<file path="src/rtl/tournament_chooser_table_pkg.sv">
// Shared types and default sizing for the tournament chooser table.
package tournament_chooser_table_pkg;

  localparam int CHOOSER_ENTRIES   = 512;
  localparam int CHOOSER_CTR_WIDTH = 2;
  localparam int CHOOSER_GHR_WIDTH = 9;

  // INIT sweeps every entry to the weakly-gshare value; READY serves traffic.
  typedef enum logic {
    CHOOSER_INIT,
    CHOOSER_READY
  } chooser_state_t;

endpackage

</file>
<file path="src/rtl/tournament_chooser_table_sat_ctr.sv">
// Combinational saturating next-value for one chooser counter.
// inc and dec together (or neither) leave the counter unchanged.
module tournament_chooser_table_sat_ctr
  import tournament_chooser_table_pkg::*;
#(
  parameter int CTR_WIDTH = CHOOSER_CTR_WIDTH
) (
  input  logic [CTR_WIDTH-1:0] ctr,
  input  logic                 inc,
  input  logic                 dec,
  output logic [CTR_WIDTH-1:0] ctr_nxt
);

  // One extra bit catches the carry out of the top and the borrow below zero.
  function automatic logic [CTR_WIDTH-1:0] sat_inc(input logic [CTR_WIDTH-1:0] v);
    logic [CTR_WIDTH:0] sum;
    sum = {1'b0, v} + {{CTR_WIDTH{1'b0}}, 1'b1};
    return sum[CTR_WIDTH] ? {CTR_WIDTH{1'b1}} : sum[CTR_WIDTH-1:0];
  endfunction

  function automatic logic [CTR_WIDTH-1:0] sat_dec(input logic [CTR_WIDTH-1:0] v);
    logic [CTR_WIDTH:0] diff;
    diff = {1'b0, v} - {{CTR_WIDTH{1'b0}}, 1'b1};
    return diff[CTR_WIDTH] ? {CTR_WIDTH{1'b0}} : diff[CTR_WIDTH-1:0];
  endfunction

  // Select the saturated step in the requested direction.
  always_comb begin
    ctr_nxt = ctr;
    if (inc && !dec)      ctr_nxt = sat_inc(ctr);
    else if (dec && !inc) ctr_nxt = sat_dec(ctr);
  end

endmodule

</file>
<file path="src/rtl/tournament_chooser_table.sv">
// Tournament chooser: per-branch saturating counters that pick gshare (MSB=1)
// or the 2-level predictor (MSB=0). Trains only on component disagreement and
// sweeps the table to the weakly-gshare value after every reset.
// Optional build macro CHOOSER_GHR_HASH_EN: XOR global history into the lookup index.
module tournament_chooser_table
  import tournament_chooser_table_pkg::*;
#(
  parameter int  NUM_ENTRIES = CHOOSER_ENTRIES,
  parameter int  CTR_WIDTH   = CHOOSER_CTR_WIDTH,
  parameter int  GHR_WIDTH   = CHOOSER_GHR_WIDTH,
  localparam int IDX_W       = $clog2(NUM_ENTRIES)
) (
  input  logic                 clk,
  input  logic                 rst,
  output logic                 ready,
  input  logic                 lookup_valid,
  input  logic [31:0]          lookup_pc,
  input  logic [GHR_WIDTH-1:0] lookup_ghr,
  output logic                 lookup_resp_valid,
  output logic                 lookup_choose_gshare,
  output logic [IDX_W-1:0]     lookup_resp_idx,
  input  logic                 upd_valid,
  input  logic [IDX_W-1:0]     upd_idx,
  input  logic                 upd_local_correct,
  input  logic                 upd_gshare_correct
);

  typedef struct packed {
    logic [IDX_W-1:0] idx;
    logic             local_correct;
    logic             gshare_correct;
  } chooser_upd_t;

  localparam logic [CTR_WIDTH-1:0] INIT_VAL = {1'b1, {(CTR_WIDTH-1){1'b0}}};
  localparam int                   GHR_KEEP = (GHR_WIDTH < IDX_W) ? GHR_WIDTH : IDX_W;

  chooser_state_t       state;
  logic [IDX_W-1:0]     sweep_ptr;
  logic [CTR_WIDTH-1:0] ctr_table [NUM_ENTRIES];

  chooser_upd_t         upd_p0;
  logic                 lookup_acc_p0;
  logic                 upd_acc_p0;
  logic [IDX_W-1:0]     idx_p0;
  logic [IDX_W-1:0]     ghr_idx_p0;
  logic [CTR_WIDTH-1:0] upd_ctr_p0;
  logic [CTR_WIDTH-1:0] upd_nxt_p0;
  logic [CTR_WIDTH-1:0] lookup_ctr_p0;

  logic                 vld_p1;
  logic                 choose_p1;
  logic [IDX_W-1:0]     idx_p1;

  logic                 unused_inputs;

  assign unused_inputs = ^{lookup_pc[31:IDX_W+2], lookup_pc[1:0], lookup_ghr};

  // ---- stage p0: accept, index, counter read/next-value, bypass ----
  assign upd_p0        = '{idx: upd_idx, local_correct: upd_local_correct,
                           gshare_correct: upd_gshare_correct};
  assign lookup_acc_p0 = !rst && (state == CHOOSER_READY) && lookup_valid;
  assign upd_acc_p0    = !rst && (state == CHOOSER_READY) && upd_valid;

  // Keep the low history bits, zero-extend when history is narrower than the index.
  always_comb begin
    ghr_idx_p0                 = '0;
    ghr_idx_p0[GHR_KEEP-1:0]   = lookup_ghr[GHR_KEEP-1:0];
  end

`ifdef CHOOSER_GHR_HASH_EN
  assign idx_p0 = lookup_pc[IDX_W+1:2] ^ ghr_idx_p0;
`else
  logic unused_ghr_idx;
  assign unused_ghr_idx = ^ghr_idx_p0;
  assign idx_p0         = lookup_pc[IDX_W+1:2];
`endif

  assign upd_ctr_p0 = ctr_table[upd_p0.idx];

  tournament_chooser_table_sat_ctr #(
    .CTR_WIDTH (CTR_WIDTH)
  ) u_sat_ctr (
    .ctr     (upd_ctr_p0),
    .inc     (upd_p0.gshare_correct && !upd_p0.local_correct),
    .dec     (upd_p0.local_correct && !upd_p0.gshare_correct),
    .ctr_nxt (upd_nxt_p0)
  );

  // A same-cycle update to the looked-up entry is forwarded so the response sees it.
  assign lookup_ctr_p0 = (upd_acc_p0 && (upd_p0.idx == idx_p0)) ? upd_nxt_p0
                                                                : ctr_table[idx_p0];

  // Init sweep walks the pointer across the table, then parks in READY.
  always_ff @(posedge clk) begin
    if (rst) begin
      state     <= CHOOSER_INIT;
      sweep_ptr <= '0;
      ready     <= 1'b0;
    end else begin
      case (state)
        CHOOSER_INIT: begin
          sweep_ptr <= sweep_ptr + 1'b1;
          if (sweep_ptr == IDX_W'(NUM_ENTRIES - 1)) begin
            state <= CHOOSER_READY;
            ready <= 1'b1;
          end
        end
        default: begin
          state <= CHOOSER_READY;
          ready <= 1'b1;
        end
      endcase
    end
  end

  // Counter storage: sweep writes during INIT, training writes once ready.
  always_ff @(posedge clk) begin
    if (state == CHOOSER_INIT)
      ctr_table[sweep_ptr] <= INIT_VAL;
    else if (upd_acc_p0)
      ctr_table[upd_p0.idx] <= upd_nxt_p0;
  end

  // ---- stage p1: registered lookup response ----
  // Response valid pulses one cycle after an accepted lookup; choice and index hold otherwise.
  always_ff @(posedge clk) begin
    if (rst) begin
      vld_p1    <= 1'b0;
      choose_p1 <= 1'b0;
      idx_p1    <= '0;
    end else begin
      vld_p1 <= lookup_acc_p0;
      if (lookup_acc_p0) begin
        choose_p1 <= lookup_ctr_p0[CTR_WIDTH-1];
        idx_p1    <= idx_p0;
      end
    end
  end

  assign lookup_resp_valid    = vld_p1;
  assign lookup_choose_gshare = choose_p1;
  assign lookup_resp_idx      = idx_p1;

endmodule

</file>
<file path="config.mk">
export PLATFORM = asap7
export DESIGN_NAME = tournament_chooser_table
export DESIGN_NICKNAME = d
export VERILOG_FILES = /design/src/rtl/tournament_chooser_table_pkg.sv /design/src/rtl/tournament_chooser_table_sat_ctr.sv /design/src/rtl/tournament_chooser_table.sv
export SDC_FILE = /design/constraint.sdc
export NUM_CORES = 1
export LEC_CHECK = 0
export ABC_AREA = 0
export ABC_CLOCK_PERIOD_IN_PS = 520
export BUFFER_PORTS_ARGS = -buffer_cell BUFx2_ASAP7_75t_R
export CORE_ASPECT_RATIO = 1.75
export CORE_MARGIN = 0.75
export CORE_UTILIZATION = 40
export CORNER = BC
export DETAILED_ROUTE_END_ITERATION = 10
export GPL_TIMING_DRIVEN = 0
export PLACE_DENSITY = 0.66
export SYNTH_ARGS = -nofsm -noshare
export SYNTH_HDL_FRONTEND = slang
export SYNTH_SLANG_ARGS = --single-unit
</file>
<file path="constraint.sdc">
# times in ps, capacitances in fF
create_clock -name clk -period 520 [get_ports clk]
set_input_delay 52 -clock clk [delete_from_list [all_inputs] [get_ports clk]]
set_output_delay 52 -clock clk [all_outputs]
set_load 2 [all_outputs]
</file>
Yosys cells after proc, flatten, opt, wreduce, memory -nomap -nowiden --
Memories as Yosys holds them, arrays and structs flattened. A register that Yosys moved wholly into a read port is not among the register bits. Index checks and enable logic that the tools add are counted. W data, S select, Z words.
Storage, ports and cells: bits in writable memories 1024, flip-flop bits (word level) 21, input port bits 56, word-level logic and storage cells 39, memories kept 1, output and inout bits 12
Memory list:
- ctr_table | depth 512, width 2, read ports 2, clocked after Yosys merged registers in 1, write ports 1, RTL line tournament_chooser_table.sv:39 | logic [CTR_WIDTH-1:0] ctr_table [NUM_ENTRIES];
Operators by class: equality and inequality tests 1, mux-type cells 15, reductions and logical operators 14, add/sub/neg operators 3
Operators by type and width (count):
- $mux W2 | 5
- $add A9 B1 Y9 const B | 1
- $eq A9 B9 Y1 const B | 1
- $mux W1 | 9
- $mux W9 | 1
- $logic_and A1 B1 Y1 | 7
- $logic_not A1 Y1 | 5
- $add A2 B1 Y3 const B | 1
- $sub A2 B1 Y3 const B | 1
- $reduce_bool A2 Y1 | 1
- $reduce_or A2 Y1 | 1

Depth between registers and ports, before layout --
depth in word-level cells 8, depth in mapped cells 18, depth with buffers taken out 11

Hierarchy --
A second synthesis with hierarchy kept.
Second synthesis, totals: cells, all modules 7429, area, all modules 883.504 µm²
By module, submodules not included:
- tournament_chooser_table | cells an instance 7417, sequential area each 305.014 µm², area an instance 882.469 µm², times used 1
- tournament_chooser_table_sat_ctr | cells an instance 12, sequential area each 0.000 µm², area an instance 1.035 µm², times used 1

Least setup slack after synthesis --
No wires, ideal clock.
kind input to register, from in upd_idx[1], to mem ctr_table[113][0] in the netlist's numbering, path slack 139.6 ps, library setup time 15.0 ps, buffers on the path 7, stages on the path 17, required time 505.0 ps, arrival time 365.4 ps, cell sequence BUFx6f -> BUFx6f -> BUFx4f -> BUFx3 -> OA211x2 -> AOI211x1 -> OA21x2 -> AO32x1 -> NAND3x1 -> OA211x2 -> OR4x1 -> NAND3x1 -> AO32x1 -> BUFx6f -> BUFx6f -> BUFx6f -> OA21x2
On the way: word-level cells in the longest chain between the ends 6, elaborated cells between the ends (all ways) 9, those cells by class add/sub: 2; mux: 6; memory: 1
Ends and longest elaborated chain:
- from (decl) | RTL line tournament_chooser_table.sv:23 | input logic [IDX_W-1:0] upd_idx,
- $mem_v2 Z512 W2
- $sub A2 B1 Y3 | RTL line tournament_chooser_table_sat_ctr.sv:23 | diff = {1'b0, v} - {{CTR_WIDTH{1'b0}}, 1'b1};
- $mux W2 | RTL line tournament_chooser_table_sat_ctr.sv:24 | return diff[CTR_WIDTH] ? {CTR_WIDTH{1'b0}} : diff[CTR_WIDTH-1:0];
- $mux W2 | RTL line tournament_chooser_table_sat_ctr.sv:31 | else if (dec && !inc) ctr_nxt = sat_dec(ctr);
- $mux W2 | RTL line tournament_chooser_table_sat_ctr.sv:30 | if (inc && !dec) ctr_nxt = sat_inc(ctr);
- $mux W2 (no line)
- to (decl) | RTL line tournament_chooser_table.sv:39
Several ways; a longest one is shown, not always the timed one.

Worst setup path in the final report --
from in upd_idx[2], to mem ctr_table[442][1] in the netlist's numbering
Same word-level chain as after synthesis.

==> flow_summary.ini <==
[pwr]
leakagePower_nw = 659
swShare_pct = 26.1
power_frac_comb_pct = 12.6
pwr-share-clk_pct = 40.4
internal_power_mw = 4.80
p_per_area_nw_per_um2 = 7250
power_frac_seq_pct = 47.0
p_total_mw = 6.50
power.switching_mw = 1.70
ir_worst_vdd_mv = 4.12

[logic_synthesis]
synth_top_area_share_pct = 35.8
synth_seq_cells = 1046
synthTopCellsByArea = DFFHQNx1 36%, NAND2x1 16%, OA21x2 14%, OA211x2 7.2%, OR2x2 6.6%
synthCells = 6860
syn-mean-instance-area_um2 = 0.124
synth_nets = 6916
synth-seq-area-share_pct = 35.8
ys_async_sr_fraction_pct = 0
ys_types = 42
yosysTopAreaCell = DFFHQNx1
yosysWarnings = 1
ys.flop_type = DFFHQNx1
synth.cell_area_um2 = 851

[layout]
fin_util_pct = 42.4
multi_input_area_um2 = 486
layout_commonest_cell = NAND2x1
final_cell_mix = 1573 x NAND2x1, 1188 x OA21x2, 1046 x DFFHQNx1, 647 x OR2x2, 527 x OA211x2
diodes = 0
drive_above_1_share_pct = 46.8
seq_area_um2 = 305
fillers = 10400
area_growth_pct = 5.41
stdcell_count = 7539
fin_nets = 7000

[place]
dp_cells = 7448
hpwl_mm = 28.2
gp_congestion = 0.770
portBuffers = 25

[timing]
drv_slew = 0
period_minus_slack_ps = 488
maxSlewHeadroom_pct = 51.0
skew_ps = 12.9
fmax_mhz = 2050
tightest_slew_ps = 157
setup_viol = 0
hold_viol = 0
rsz0062_at_grt = false
min_period_over_period_pct = 93.8
finalSetupTns_ps = 0

[worst_setup_path]
worst_setup_path_endpoint = ctr_table[442][1]
startpoint_type = input pin
worst-path-max-fanout = 10
timing.rr.start = ctr_table[51][0]
r2r_setup_slack_ps = 98
worst-setup-path-type = in -> reg
worstPathRequired_ps = 587
crit_start = upd_idx[2]
worstRegToRegCells = 13
critPathCaptureType = flip-flop
arrival_ps = 555
timing.rr.end = ctr_table[442][1]

[floorplan]
ios = 68
dieArea_um2 = 2270
die_h_um = 62.5
rows = 225
core-area_um2 = 2120
initial_utilization_pct = 40.2
die_w_um = 36.4

[global_routing]
grt_pass1_vias = 59700
grt_use_total_pct = 19.9
use_m4_pct = 8.41
m2_usage_pct = 32.5
grt_max_degree = 30
grt_util_m3_pct = 40.5
grt_overflow_total = 0
top_usage_layer = M3
grt_pass1_wl_mm = 49.5

[routing]
dr.pass1.iters = 5
routed_wl_mm = 39.3
ant_nets = 0
vias = 72500
drc = 0
routedWlPerCell_um = 5.21
drtIter0Drc = 1837
avgViaCountPerCell = 9.62

[hold_path]
hp-class = in -> reg
worstHoldStart = rst

[flow_run]
maxCapViolations = 0

[clocking]
clk_latency_ps = 84
cts-resized-gates = 0
clkSlewWorstSetupHoldPaths_ps = 15
htreeDepth = 2
cts_tree = built
clock_sinks = 1046
clock_path_buffers = 3
ctsRootBufferMaster = BUFx16f
cts_setup_buffers = 0
cts_buffers = 48
cts_hold_buf = 9

[outcome]
status = complete, no violations
routing by layer:
layer,part of all wire (%),wire [um],up-vias
M4,14,5480,1974
M2,25,9810,39600
M5,14,5480,91
M1,-,-,23400
M7,0.099,39,-
M6,0.21,84,18
M3,47,18400,7456
through the flow:
step                      worst slack [ps]  area (um2)  hold slack, ps
after floorplan                        140         851            43.3
after global routing                  45.6         897            12.8
after CTS                             65.4         897            2.18
after global placement               -29.7         869            44.1
after detailed placement             -29.5         869            44.0
final                                 32.0         897            18.2
worst min-delay path by stage:
stage | endpoint | cells past startpoint
after floorplan | ctr_table[103][0] | 2
after global placement | ctr_table[207][0] | 2
after detailed placement | ctr_table[335][0] | 2
after CTS | sweep_ptr[8] | 5
after global routing | sweep_ptr[8] | 5
final | sweep_ptr[8] | 5
synth_stat cells, types with 2 or more instances:
| master | n |
|---|---|
| NOR2x1 | 25 |
| OR2x2 | 647 |
| DFFHQNx1 | 1046 |
| BUFx3 | 96 |
| AOI211x1 | 41 |
| AND4x1 | 6 |
| OA21x2 | 1188 |
| AO33x2 | 11 |
| AND3x1 | 48 |
| XOR2x2 | 4 |
| BUFx2 | 346 |
| OAI22x1 | 9 |
| OAI21x1 | 97 |
| BUFx6f | 65 |
| OA221x2 | 30 |
| AND2x2 | 175 |
| AOI21x1 | 28 |
| OR3x1 | 90 |
| NOR3x1 | 3 |
| INVx1 | 350 |
| AOI221x1 | 2 |
| AO32x1 | 15 |
| AO22x1 | 2 |
| NAND2x1 | 1573 |
| XNOR2x2 | 10 |
| OA22x2 | 3 |
| NAND3x1 | 5 |
| OA33x2 | 25 |
| AO221x1 | 42 |
| OR4x1 | 48 |
| INVx2 | 2 |
| OA211x2 | 527 |
| AO21x1 | 277 |
| AO222x2 | 4 |
| BUFx4f | 11 |
| OA31x2 | 3 |
registers in the layout (all words and copies together), names as in the netlist:
signal	flops
lookup_choose_gshare	1
lookup_resp_idx	9
state	1
sweep_ptr	9
ctr_table	1024
ready	1
lookup_resp_valid	1
power by group through the flow:
stage          Sequential (mW)  Combinational (mW)  Clock [mW]
2_1_floorplan             3.17               0.513           0
3_3_place_gp              3.17               0.770           0
3_5_place_dp              3.17               0.771           0
4_1_cts                   3.06               0.773        2.59
5_1_grt                   3.05               0.794        2.67
6_report                  3.05               0.820        2.63
kinds of logic after synthesis:
kind of cell	Yosys count	share of synthesized area (%)
AOI/OAI and AO/OA	2306	29.7
and+or+nand+nor	2622	27.1
DFF	1046	35.8
buffers and inverters	872	7.07
xor gates and xnor gates	14	0.264
critical path, cell delays in order:
cell and delay, ps:
BUFx2 19, BUFx3 30, BUFx2 41, BUFx2 47, OAI21x1 20, AO221x1 32, OA31x2 27, AO221x1 28
AO22x1 24, AOI21x1 17, AO221x1 27, AND2x2 37, BUFx2 40, BUFx3 28, OA21x2 22
area by class of cell:
class	count	share of cell area, %
multi-input cells	4942	54.2
repair buffers	34	0.276
plain buffers	519	4.98
clock inverters	13	0.224
clock buffers	69	2.80
well taps	563	1.83
flip-flops and latches	1046	34.0
inverters	353	1.73
No activity file was read; power rests on OpenSTA's default activity.
